<file path="src/rtl/game_pkg.sv">
// ============================================================================
// Module : game_pkg
// Brief  : Shared constants for the reaction game: channel map, player
//          indices and red-light colour encoding.
// Rev    : 1.0  initial release
// ============================================================================
`default_nettype none

package game_pkg;

    localparam int NUM_CH   = 5;
    localparam int CH_RED   = 4;

    localparam int PLAYER_0 = 0;
    localparam int PLAYER_1 = 1;
    localparam int PLAYER_2 = 2;
    localparam int PLAYER_3 = 3;

    localparam logic [1:0] GREEN  = 2'b01;
    localparam logic [1:0] YELLOW = 2'b11;
    localparam logic [1:0] RED    = 2'b10;

    // Width of the optional per-channel hold counter.
    localparam int HOLD_W = 16;

    typedef logic [NUM_CH-1:0] ch_vec_t;

endpackage

`default_nettype wire

</file>
<file path="src/rtl/debounce_ch.sv">
// ============================================================================
// Module : debounce_ch
// Brief  : One input channel: 2-flop synchronizer, debounce counter, stable
//          level, press/release pulses and, when CLICK_STUCK_DETECT_EN is
//          defined, a saturating hold counter driving a stuck flag.
// Rev    : 1.0  initial release
// ============================================================================
`default_nettype none

module debounce_ch
    import game_pkg::*;
#(
    parameter int DEBOUNCE_CYCLES = 4,
    parameter int STUCK_CYCLES    = 65535
) (
    input  logic clk,
    input  logic rst,
    input  logic raw_i,
    output logic stable_o,
    output logic press_o,
    output logic release_o,
    output logic stuck_o
);

    localparam int             CNT_W   = (DEBOUNCE_CYCLES > 1) ? $clog2(DEBOUNCE_CYCLES) : 1;
    localparam logic [CNT_W-1:0] CNT_MAX = CNT_W'(DEBOUNCE_CYCLES - 1);
    localparam logic [CNT_W-1:0] CNT_ONE = CNT_W'(1);

    logic             sync1_q;
    logic             s_q;
    logic             stable_q;
    logic             stable_d;
    logic             press_q;
    logic             release_q;
    logic [CNT_W-1:0] cnt_q;
    logic [CNT_W-1:0] cnt_d;

    // The counter only runs while the sample disagrees with the stable level;
    // any agreeing sample restarts the qualification window.
    always_comb begin
        stable_d = stable_q;
        cnt_d    = '0;
        if (s_q != stable_q) begin
            if (cnt_q == CNT_MAX) begin
                stable_d = s_q;
            end else begin
                cnt_d = cnt_q + CNT_ONE;
            end
        end
    end

    always_ff @(posedge clk) begin
        if (rst) begin
            sync1_q   <= 1'b0;
            s_q       <= 1'b0;
            stable_q  <= 1'b0;
            cnt_q     <= '0;
            press_q   <= 1'b0;
            release_q <= 1'b0;
        end else begin
            sync1_q   <= raw_i;
            s_q       <= sync1_q;
            stable_q  <= stable_d;
            cnt_q     <= cnt_d;
            press_q   <= stable_d & ~stable_q;
            release_q <= ~stable_d & stable_q;
        end
    end

    assign stable_o  = stable_q;
    assign press_o   = press_q;
    assign release_o = release_q;

`ifdef CLICK_STUCK_DETECT_EN
    localparam logic [HOLD_W-1:0] HOLD_ONE   = HOLD_W'(1);
    localparam logic [HOLD_W-1:0] STUCK_THR  = HOLD_W'(STUCK_CYCLES);

    logic [HOLD_W-1:0] hold_q;
    logic [HOLD_W-1:0] hold_d;
    logic              stuck_q;

    // Counting on the next stable value makes the edge where stable rises
    // count as the first held cycle.
    always_comb begin
        hold_d = '0;
        if (stable_d) begin
            hold_d = (hold_q == '1) ? hold_q : hold_q + HOLD_ONE;
        end
    end

    always_ff @(posedge clk) begin
        if (rst) begin
            hold_q  <= '0;
            stuck_q <= 1'b0;
        end else begin
            hold_q  <= hold_d;
            stuck_q <= stable_d && (hold_d >= STUCK_THR);
        end
    end

    assign stuck_o = stuck_q;
`else
    logic [HOLD_W-1:0] w_unused_stuck_cfg;
    assign w_unused_stuck_cfg = HOLD_W'(STUCK_CYCLES);
    assign stuck_o            = 1'b0;
`endif

endmodule

`default_nettype wire

</file>
<file path="src/rtl/input_conditioner.sv">
// ============================================================================
// Module : input_conditioner
// Brief  : Debounces four player buttons and the light-cycle button, producing
//          levels, press/release pulses and optional stuck flags
//          (CLICK_STUCK_DETECT_EN).
// Rev    : 1.0  initial release
// ============================================================================
`default_nettype none

module input_conditioner
    import game_pkg::*;
#(
    parameter int DEBOUNCE_CYCLES = 4,
    parameter int STUCK_CYCLES    = 65535
) (
    input  logic              clk,
    input  logic              rst,
    input  logic [3:0]        raw_click,
    input  logic              raw_red_toggle,
    output logic [3:0]        click,
    output logic              red_toggle,
    output logic [NUM_CH-1:0] press_pulse,
    output logic [NUM_CH-1:0] release_pulse,
    output logic [NUM_CH-1:0] stuck
);

    ch_vec_t w_raw;
    ch_vec_t w_stable;

    assign w_raw = {raw_red_toggle, raw_click};

    for (genvar g = 0; g < NUM_CH; g++) begin : g_ch
        debounce_ch #(
            .DEBOUNCE_CYCLES (DEBOUNCE_CYCLES),
            .STUCK_CYCLES    (STUCK_CYCLES)
        ) u_debounce_ch (
            .clk       (clk),
            .rst       (rst),
            .raw_i     (w_raw[g]),
            .stable_o  (w_stable[g]),
            .press_o   (press_pulse[g]),
            .release_o (release_pulse[g]),
            .stuck_o   (stuck[g])
        );
    end

    assign click      = w_stable[PLAYER_3:PLAYER_0];
    assign red_toggle = w_stable[CH_RED];

endmodule

`default_nettype wire

</file>
<file path="config.mk">
export PLATFORM = asap7
export DESIGN_NAME = input_conditioner
export DESIGN_NICKNAME = d
export VERILOG_FILES = /design/src/rtl/game_pkg.sv /design/src/rtl/debounce_ch.sv /design/src/rtl/input_conditioner.sv
export SDC_FILE = /design/constraint.sdc
export NUM_CORES = 1
export LEC_CHECK = 0
export BUFFER_PORTS_ARGS = -buffer_cell BUFx2_ASAP7_75t_R
export CAP_MARGIN = 20
export CORE_MARGIN = 1
export CORE_UTILIZATION = 28
export CORNER = BC
export DETAILED_ROUTE_END_ITERATION = 7
export MAX_ROUTING_LAYER = M5
export PLACE_DENSITY_LB_ADDON = 0.05
export SLEW_MARGIN = 15
export SYNTH_ARGS = -nofsm -noshare
export SYNTH_HDL_FRONTEND = slang
export SYNTH_SLANG_ARGS = --single-unit
</file>
<file path="constraint.sdc">
# times in ps, capacitances in fF
create_clock -name clk -period 140 [get_ports clk]
set_input_delay 28 -clock clk [delete_from_list [all_inputs] [get_ports clk]]
set_output_delay 28 -clock clk [all_outputs]
set_load 1 [all_outputs]
</file>
== Word level (Yosys, flattened, before mapping) ==
Cells that the tools add are included.
W data, S select, Z words.

* Bits in registers: 35
* Output and inout port bits: 20
* Logic and storage cells: 85

* Add/sub/neg operators: 5
* Equal/unequal tests: 10
* Multiplexer cells: 10
* Bitwise operators: 25
* Reductions and logical operators: 5

{| class="wikitable"
|+ Operators with widths
! cell !! count
|-
| $not A1 Y1 || 15
|-
| $reduce_or A3 Y1 || 5
|-
| $add A2 B1 Y2 const B || 5
|-
| $and A1 B1 Y1 || 10
|-
| $eq A2 B2 Y1 const B || 5
|-
| $mux W1 || 10
|-
| $ne A1 B1 Y1 || 5
|}

== Longest topological paths before layout ==
Gate-level depths: netlist of the first run.

* Depth after elaboration: 5
* Depth in mapped cells: 3

== Hierarchy ==
A second synthesis of the first run with hierarchy kept.

* Cells, all modules: 130
* Area total of the unflattened synthesis: 18.881 µm²

{| class="wikitable"
|+ By module, submodules not included
! module !! instances !! cells an instance !! area an instance (µm²) !! seq. area each (µm²)
|-
| debounce_ch || 5 || 26 || 3.776 || 2.041
|}

== Worst setup path after synthesis of the first run ==
OpenSTA, ideal clock, no wires.

* Path kind: register to register
* From: register g_ch[3].u_debounce_ch.cnt_q[0]
* To: register g_ch[3].u_debounce_ch.cnt_q[1]
* Arrival time: 95.1 ps
* Data required time: 124.8 ps
* Path slack: 29.7 ps
* Cell stages (with the launch flop): 3
* Buffers on the path: 0
* Clock period less this slack: 110.3 ps
* Cells stage by stage: DFFHQNx1 > XOR2x1 > AND3x2

* Longest elaborated chain between the ends: 2
* Elaborated cells on any way between the ends: 3

{| class="wikitable"
|+ RTL lines
! element !! RTL line !! source
|-
| from (decl) || debounce_ch.sv:35 || <nowiki>logic [CNT_W-1:0] cnt_q;</nowiki>
|-
| from (signal assigned) || debounce_ch.sv:64 || <nowiki>cnt_q <= cnt_d;</nowiki>
|-
| $eq A2 B2 Y1 || debounce_ch.sv:44 || <nowiki>if (cnt_q == CNT_MAX) begin</nowiki>
|-
| $reduce_or A3 Y1 (no source line) || n/a ||
|}

Parallel ways exist; a longest one is shown, timed or not.
A chain may end at the register's enable or synchronous reset.

== Worst setup path after layout of the first run ==
* From: register g_ch[4].u_debounce_ch.stable_q
* To: output port red_toggle

{| class="wikitable"
|+ RTL lines
! element !! RTL line !! source
|-
| from (decl) || debounce_ch.sv:31 || <nowiki>logic stable_q;</nowiki>
|-
| from (signal assigned) || debounce_ch.sv:63 || <nowiki>stable_q <= stable_d;</nowiki>
|-
| to (decl) || input_conditioner.sv:21 || <nowiki>output logic red_toggle,</nowiki>
|}

No word-level cell between the ends.

==> impl_metrics.py, run 1 <==
metrics = {
    "power_and_ir_drop": {
        "ir_drop_uv": 4650,
        "finalPower_mw": 0.650,
        "p_per_area_nw_per_um2": 28200,
        "p_leak_nw": 13.6,
    },
    "worst_setup_path": {
        "worst-setup-path-type": "flip-flop to output port",
        "arrival_ps": 104,
        "worstPathRequired_ps": 112,
        "end_kind": "output port",
        "worstPathMaxFanout": 2,
        "start_kind": "flip-flop",
    },
    "routing": {
        "routed_wl_um": 247,
        "wl_per_cell_um": 1.13,
        "antenna_left": 0,
        "num_vias": 1009,
        "first_iter_violations": 13,
        "routed_via_density": 4.61,
        "drc": 0,
        "dr.pass1.iters": 2,
    },
    "floorplanning": {
        "io_pins": 27,
        "die_height_um": 10.4,
        "num_rows": 30,
        "die_w_um": 10.4,
        "start_util_pct": 29.5,
        "die_area_um2": 109,
        "coreArea_um2": 67.8,
    },
    "cells_and_area": {
        "fin_cells": 219,
        "fillers": 319,
        "final_cell_mix": "35 x DFFHQNx1, 31 x BUFx2, 20 x INVx1",
        "nNetsFinal": 166,
        "final_common_cell": "DFFHQNx1",
        "n_antenna_cell": 0,
        "drive_above_1_share_pct": 46.5,
        "syn_to_final_growth_pct": 15.5,
    },
    "synth": {
        "synth_area_um2": 20.0,
        "avgSynthCellArea_um2": 0.144,
        "synth_top_area_cell": "DFFHQNx1",
        "synth_warnings": 1,
        "synth-seq-cells": 35,
        "synth.top_cells.by_area": "DFFHQNx1 51%, XOR2x2 7.2%, BUFx2 6.9%, AND3x2 5.1%, AND3x1 4.4%",
        "ys_types": 19,
        "synth.top_cell.area_share_pct": 51.1,
        "syn_inst": 139,
        "yosysSeqAreaShare_pct": 51.1,
    },
    "hold_path": {
        "hold_class": "input port to flip-flop",
    },
    "placed_design": {
        "place_hpwl_um": 180,
        "io_buffers": 21,
        "place_inst": 202,
        "place.gp.congestion": 0.543,
    },
    "clock_tree": {
        "cts.path.max_buffers": 2,
        "htreeDepth": 2,
        "clock_sinks": 35,
        "cts_buffers": 5,
        "cts-resized-gates": 0,
        "clk-insertion-delay-late_ps": 37,
        "cts.clk_slew.worst_paths_ps": 24,
        "cts-root-buf": "BUFx2",
        "cts_tree": "done",
    },
    "outcome": {
        "status": "complete, no violations",
    },
    "global_route": {
        "grt-busiest-layer": "M2",
        "m2_usage_pct": 6.44,
        "m4_usage_pct": 2.06,
        "grt.total_usage_pct": 4.07,
        "gr-total-overflow": 0,
        "grt_pass1_wl_um": 433,
        "grt_max_degree": 21,
        "grt_pass1_vias": 1027,
        "m3_usage_pct": 5.43,
    },
    "sta": {
        "rsz0062_at_grt": "false",
        "clock.fmax_ghz": 7.57,
        "maxSlewViolCount": 0,
        "tightest_slew_ps": 57.3,
        "hold_viol": 0,
        "min_period_ps": 132,
        "setup_violations": 0,
        "finalCritPeriodShare_pct": 94.4,
        "clock_skew_ps": 2.91,
        "slew_headroom_pct": 82.1,
    },
    "job": {
        "cap_violations": 0,
    },
}
==> cell usage after synthesis <==
| master | number |
|---|---|
| BUFx2 | 19 |
| AND2x2 | 5 |
| TIELOx1 | 1 |
| BUFx6f | 1 |
| OA211x2 | 5 |
| INVx1 | 20 |
| AND3x2 | 10 |
| AND3x1 | 10 |
| INVx2 | 1 |
| XOR2x2 | 9 |
| BUFx12f | 1 |
| DFFHQNx1 | 35 |
| OR2x2 | 5 |
| NOR2x1 | 5 |
| BUFx3 | 1 |
| OAI21x1 | 5 |
| NOR3x1 | 4 |
| NOR3x2 | 1 |
| XOR2x1 | 1 |
==> cell type report <==
cell class / instances / area, um^2 / share of cell area [%]
sequential: 35 / 10.2 / 44.2
multi-input combinational: 60 / 6.93 / 30.0
timing repair buffer: 31 / 2.33 / 10.1
tap: 60 / 1.75 / 7.58
inverter: 21 / 0.933 / 4.04
clock buffer: 7 / 0.714 / 3.10
tie: 5 / 0.219 / 0.948
==> worst max-delay path: stages (launching register included) <==
cell,delay (ps)
DFFHQNx1,43
INVx1,9
BUFx2,15
==> report_power, final <==
group          leakage, nW  switching, mW  internal, mW  total (mW)
combinational         7.34         0.0139        0.0150      0.0289
clock                0.533          0.121         0.113       0.235
sequential            5.73        0.00679         0.380       0.387
==> what timing repair did <==
| item | 4_1_cts | 5_1_grt |
|---|---|---|
| setup endpoints to repair | 5 | 0 |
| setup buffers | 5 | 0 |
| endpoints found under the hold margin | 5 | 0 |
| hold buffers | 5 | 0 |
==> kinds of logic (layout without fill, tap and decap cells) <==
kind of cell | count (synthesis) | count (layout) | synth area share, %
AOI/OAI and AO/OA | 10 | 10 | 5.84
xor gates and xnor gates | 10 | 10 | 8.10
buffers and inverters | 43 | 59 | 14.1
DFF | 35 | 35 | 51.1
other | 1 | 5 | 0.219
and+or+nand+nor | 40 | 40 | 20.7
==> registers in the layout, summed over array words and instances (netlist names) <==
name,flops
g_ch.u_debounce_ch.cnt_q,10
g_ch.u_debounce_ch.press_o,5
g_ch.u_debounce_ch.release_o,5
g_ch.u_debounce_ch.s_q,5
g_ch.u_debounce_ch.stable_o,5
g_ch.u_debounce_ch.sync1_q,5
==> path summary, 6_finish.rpt <==
check | from | end | slack (ps) | cells after the start
max | g_ch[4].u_debounce_ch.stable_o | red_toggle | 8 | 2
min | raw_click[3] | g_ch[3].u_debounce_ch.sync1_q | 11 | 3
max reg2reg | g_ch[3].u_debounce_ch.stable_o | g_ch[3].u_debounce_ch.cnt_q[1] | 29 | 3
min reg2reg | g_ch[0].u_debounce_ch.sync1_q | g_ch[0].u_debounce_ch.s_q | 32 | 1
==> stage by stage <==
| step | setup TNS (ps) | utilization (%) | area, um^2 | setup WS, ps | hold WS, ps |
|---|---|---|---|---|---|
| CTS | 0 | 34.0 | 23.1 | 5.32 | 9.74 |
| global route | 0 | 34.0 | 23.1 | 1.88 | 8.70 |
| floorplan | 0 | - | 20.2 | 29.7 | 30.2 |
| detailed placement | -49.4 | 31.8 | 21.6 | -9.33 | 33.4 |
| global placement | -36.3 | 31.8 | 21.6 | -7.14 | 33.1 |
| finish | 0 | 34.0 | 23.1 | 7.89 | 11.4 |
==> routing by layer <==
metal  up-vias  wire [um]
M1         444          -
M2         504        106
M3          45        102
M4          16         25
M5           0         12
M6           0          0
M7           -          0
No activity file was read; power rests on OpenSTA's default activity.
==> run 2: changes to the inputs <==
ABC_CLOCK_PERIOD_IN_PS = 140   (was not set)
CORE_ASPECT_RATIO = 1.75   (was not set)
==> impl_metrics.py, run 2 (synthesis results as in run 1) <==
metrics = {
    "cells_and_area": {
        "fillers": 345,
        "regMostFlops": "g_ch.u_debounce_ch.cnt_q",
        "n_antenna_cell": 0,
        "largest_reg_flops": 10,
        "drive_above_1_share_pct": 46.5,
        "final_cell_mix": "35 x DFFHQNx1, 27 x BUFx2, 20 x INVx1",
        "utilization_pct": 33.9,
        "syn_to_final_growth_pct": 18.5,
        "final_common_cell": "DFFHQNx1",
        "nNetsFinal": 167,
    },
    "global_route": {
        "gr-total-overflow": 0,
        "grt_max_degree": 21,
        "grt_pass1_wl_um": 426,
        "grt.total_usage_pct": 4.27,
        "grt_pass1_vias": 1004,
    },
    "sta": {
        "maxSlewViolCount": 0,
        "layout_setup_ws_ps": 5.99,
        "hold_slack_ps": 10.1,
        "rsz0062_at_grt": "false",
        "clock_skew_ps": 2.00,
        "min_period_ps": 134,
        "finalCritPeriodShare_pct": 95.7,
        "slew_headroom_pct": 83.4,
        "setup_violations": 0,
        "tightest_slew_ps": 53.1,
        "hold_viol": 0,
        "tns_ps": 0,
        "clock.fmax_ghz": 7.46,
    },
    "placed_design": {
        "place_hpwl_um": 191,
        "io_buffers": 21,
        "place.gp.congestion": 0.483,
        "dpl_worst_slack_ps": -1.95,
    },
    "power_and_ir_drop": {
        "ir_drop_uv": 5080,
        "power_frac_comb_pct": 4.7,
        "p_sw_share_pct": 21.7,
        "p_per_area_nw_per_um2": 26600,
        "p_int_mw": 0.493,
        "p_sw_mw": 0.136,
        "p_seq_share_pct": 61.8,
        "pwr-share-clk_pct": 33.5,
        "p_leak_nw": 13.6,
    },
    "routing": {
        "antenna_left": 0,
        "dr.pass1.iters": 3,
        "routed_wl_um": 261,
        "wl_per_cell_um": 1.08,
        "highest_layer": "M5",
        "wl_m3_um": 133,
        "num_vias": 1019,
        "wl_m2_um": 86,
        "routed_via_density": 4.23,
        "first_iter_violations": 8,
        "drc": 0,
        "wl_m4_um": 20,
    },
    "floorplanning": {
        "start_util_pct": 28.6,
        "die_w_um": 8.39,
        "die_height_um": 13.2,
        "coreArea_um2": 69.9,
        "die_area_um2": 111,
        "io_pins": 27,
        "num_rows": 41,
    },
    "worst_setup_path": {
        "critical_path.slowest_cell": "DFFHQNx1",
        "arrival_ps": 106,
        "critPathBufInv": 2,
        "start_kind": "flip-flop",
        "worst-setup-path-type": "flip-flop to output port",
        "end_kind": "output port",
        "cpPeakStageDelay_ps": 41,
        "worstPathRequired_ps": 112,
        "path_depth": 2,
        "rr_worst_depth": 3,
        "worstPathMaxFanout": 2,
        "path_cells": "INVx1, BUFx2",
        "path_delay_family": "flip-flops",
    },
    "hold_path": {
        "hold_class": "input port to flip-flop",
        "hold_depth": 2,
    },
    "clock_tree": {
        "cts.path.max_buffers": 2,
        "cts_buffers": 5,
        "clk-insertion-delay-late_ps": 41,
        "cts.clk_slew.worst_paths_ps": 15,
        "cts_tree": "done",
        "cts-resized-gates": 0,
        "clock_sinks": 35,
        "cts-root-buf": "BUFx4",
        "htreeDepth": 2,
    },
    "job": {
        "cap_violations": 0,
    },
    "outcome": {
        "status": "complete, no violations",
    },
}
-- run 2: changes by cell type in the layout (fill, tap and decap cells not counted) --
cell,change
BUFx4,+5
BUFx2,-4
BUFx12,-1
BUFx3,+1
BUFx4f,-1
-- run 2: metal layers --
layer  global-route usage [%]  up-vias
M1                          -      444
M2                       5.07      512
M3                       6.48       42
M4                       2.04       21
M5                       2.61        0
M6                          -        0
M7                          -        -
-- run 2: power by group through the flow --
| stage | Combinational, mW | Sequential (mW) | Clock (mW) |
|---|---|---|---|
| 2_1_floorplan | 0.0281 | 0.401 | 0 |
| 3_3_place_gp | 0.0266 | 0.402 | 0 |
| 3_5_place_dp | 0.0267 | 0.402 | 0 |
| 4_1_cts | 0.0299 | 0.389 | 0.220 |
| 5_1_grt | 0.0315 | 0.389 | 0.229 |
| 6_report | 0.0297 | 0.389 | 0.211 |
-- run 2: layout make-up --
type                    count  area [um^2]  share of cell area [%]
flip-flops and latches     35         10.2                    43.1
tie cells                   5        0.219                   0.924
repair buffers             32         2.42                    10.2
well taps                  82         2.39                    10.1
inverters                  21        0.933                    3.94
clock buffers               6        0.583                    2.46
multi-input cells          60         6.93                    29.2
-- run 2: timing repair --
item | CTS | global route
endpoints found under the hold margin | 5 | 0
hold buffers | 5 | 0
endpoints found under the setup margin | 5 | 0
setup buffers | 5 | 0
-- run 2: worst paths after layout --
check	start	endpoint	slack, ps
max	g_ch[3].u_debounce_ch.stable_o	click[3]	6
min	rst	g_ch[1].u_debounce_ch.s_q	10
max reg2reg	g_ch[3].u_debounce_ch.stable_o	g_ch[3].u_debounce_ch.cnt_q[1]	28
min reg2reg	g_ch[4].u_debounce_ch.sync1_q	g_ch[4].u_debounce_ch.s_q	31
-- run 2: metrics by stage --
step           area [um^2]  power (mW)  std cells
2_1_floorplan         20.2       0.429        143
3_3_place_gp          22.3       0.428        225
3_5_place_dp          22.3       0.428        225
5_1_grt               23.7       0.650        241
6_report              23.7       0.629        241
4_1_cts               23.7       0.639        241
-- run 2: worst reg2reg max path, delay by kind of cell (launching register included) --
family / cells / stage delay [ps]
buffers and inverters: 1 / 18
XOR/XNOR: 1 / 26
AND/OR/NAND/NOR: 1 / 20
flip-flops: 1 / 41
==> run 3: changes to the inputs <==
CORE_ASPECT_RATIO = 1.5   (was 1.75)
GPL_ROUTABILITY_DRIVEN = 0   (was not set)
==> impl_metrics.py, run 3 (synthesis results as in run 1) <==
metrics = {
    "global_route": {
        "grt_max_degree": 21,
        "grt_pass1_wl_um": 446,
        "m2_usage_pct": 6.48,
        "gr-total-overflow": 0,
        "grt_pass1_vias": 1069,
        "m3_usage_pct": 6.18,
        "grt-busiest-layer": "M2",
        "grt.total_usage_pct": 4.37,
        "m4_usage_pct": 1.79,
    },
    "placed_design": {
        "dpl_worst_slack_ps": -8.51,
        "place_hpwl_um": 185,
        "io_buffers": 21,
    },
    "outcome": {
        "status": "complete, no violations",
    },
    "worst_setup_path": {
        "arrival_ps": 105,
        "path_cells": "INVx1, BUFx2",
        "worstPathMaxFanout": 2,
        "cpPeakStageDelay_ps": 42,
        "worst-setup-path-type": "flip-flop to output port",
        "end_kind": "output port",
        "rr_worst_depth": 3,
        "critPathBufInv": 2,
        "start_kind": "flip-flop",
        "path_delay_family": "flip-flops",
        "worstPathRequired_ps": 112,
        "critical_path.slowest_cell": "DFFHQNx1",
        "path_depth": 2,
    },
    "sta": {
        "layout_setup_ws_ps": 6.88,
        "hold_viol": 0,
        "slew_headroom_pct": 81.9,
        "rsz0062_at_grt": "true",
        "clock_skew_ps": 3.18,
        "tightest_slew_ps": 58.1,
        "setup_violations": 0,
        "maxSlewViolCount": 0,
        "min_period_ps": 133,
        "clock.fmax_ghz": 7.51,
        "finalCritPeriodShare_pct": 95.1,
    },
    "floorplanning": {
        "coreArea_um2": 70.4,
        "die_height_um": 12.3,
        "start_util_pct": 28.4,
        "die_w_um": 8.90,
        "num_rows": 38,
        "die_area_um2": 110,
        "io_pins": 27,
    },
    "cells_and_area": {
        "final_cell_mix": "35 x DFFHQNx1, 29 x BUFx2, 20 x INVx1",
        "utilization_pct": 33.6,
        "regMostFlops": "g_ch.u_debounce_ch.cnt_q",
        "nNetsFinal": 166,
        "fillers": 344,
        "n_antenna_cell": 0,
        "syn_to_final_growth_pct": 18.3,
        "drive_above_1_share_pct": 46.9,
        "largest_reg_flops": 10,
        "final_common_cell": "DFFHQNx1",
    },
    "clock_tree": {
        "cts_tree": "done",
        "htreeDepth": 2,
        "clock_sinks": 35,
        "cts.clk_slew.worst_paths_ps": 25,
        "cts_buffers": 5,
        "cts-root-buf": "BUFx2",
        "cts.path.max_buffers": 2,
        "clk-insertion-delay-late_ps": 38,
    },
    "routing": {
        "dr.pass1.iters": 2,
        "wl_per_cell_um": 1.10,
        "routed_via_density": 4.36,
        "num_vias": 1029,
        "drc": 0,
        "antenna_left": 0,
        "routed_wl_um": 260,
        "first_iter_violations": 14,
    },
    "power_and_ir_drop": {
        "ir_drop_uv": 6510,
        "p_leak_nw": 13.7,
        "p_per_area_nw_per_um2": 28200,
    },
    "hold_path": {
        "hold_depth": 3,
        "hold_class": "input port to flip-flop",
    },
    "job": {
        "cap_violations": 0,
    },
}
-- run 3: routing by layer --
layer	wire (um)	vias up
M7	0	-
M1	-	444
M5	17	0
M3	117	43
M2	107	524
M4	16	18
M6	0	0
-- run 3: final cells by class --
cell class / count / area (um^2) / share of cell area (%)
multi-input cells: 60 / 6.93 / 29.3
well taps: 76 / 2.22 / 9.37
tie cells: 5 / 0.219 / 0.925
repair buffers: 31 / 2.36 / 9.99
flip-flops and latches: 35 / 10.2 / 43.2
clock inverters: 1 / 0.0729 / 0.308
clock buffers: 7 / 0.714 / 3.02
inverters: 21 / 0.933 / 3.95
-- run 3: power breakdown --
group	internal (mW)	switching, mW
sequential	0.380	0.00666
clock	0.117	0.133
combinational	0.0150	0.0140
-- run 3: final timing paths --
path / start / end / slack [ps]
hold / removal: raw_click[0] / g_ch[0].u_debounce_ch.sync1_q / 10
setup / recovery: g_ch[0].u_debounce_ch.stable_o / click[0] / 7
setup reg to reg: g_ch[3].u_debounce_ch.stable_o / g_ch[3].u_debounce_ch.cnt_q[1] / 26
hold reg to reg: g_ch[1].u_debounce_ch.sync1_q / g_ch[1].u_debounce_ch.s_q / 32
-- run 3: stage by stage --
step           cell area [um^2]  TNS, ps  std cells  hold WS [ps]  total power, mW
4_1_cts                    23.6        0        236          9.13            0.674
5_1_grt                    23.6   -0.124        236          7.07            0.688
3_3_place_gp               22.0    -35.0        218          33.0            0.428
6_report                   23.6        0        236          10.3            0.666
3_5_place_dp               22.0    -44.4        218          33.3            0.428
2_1_floorplan              20.2        0        143          30.2            0.429
-- run 3: worst min-delay path, cell delays in order --
cell,delay [ps]
BUFx2,10
BUFx2,12
AND2x2,13
-- run 3: timing repair --
action                                  in CTS  in global routing
endpoints found under the hold margin        5                  0
pin swaps                                    0                  0
endpoints found under the setup margin       5                  2
hold buffers                                 5                  0
gates resized for setup                      0                  2
setup buffers                                5                  0
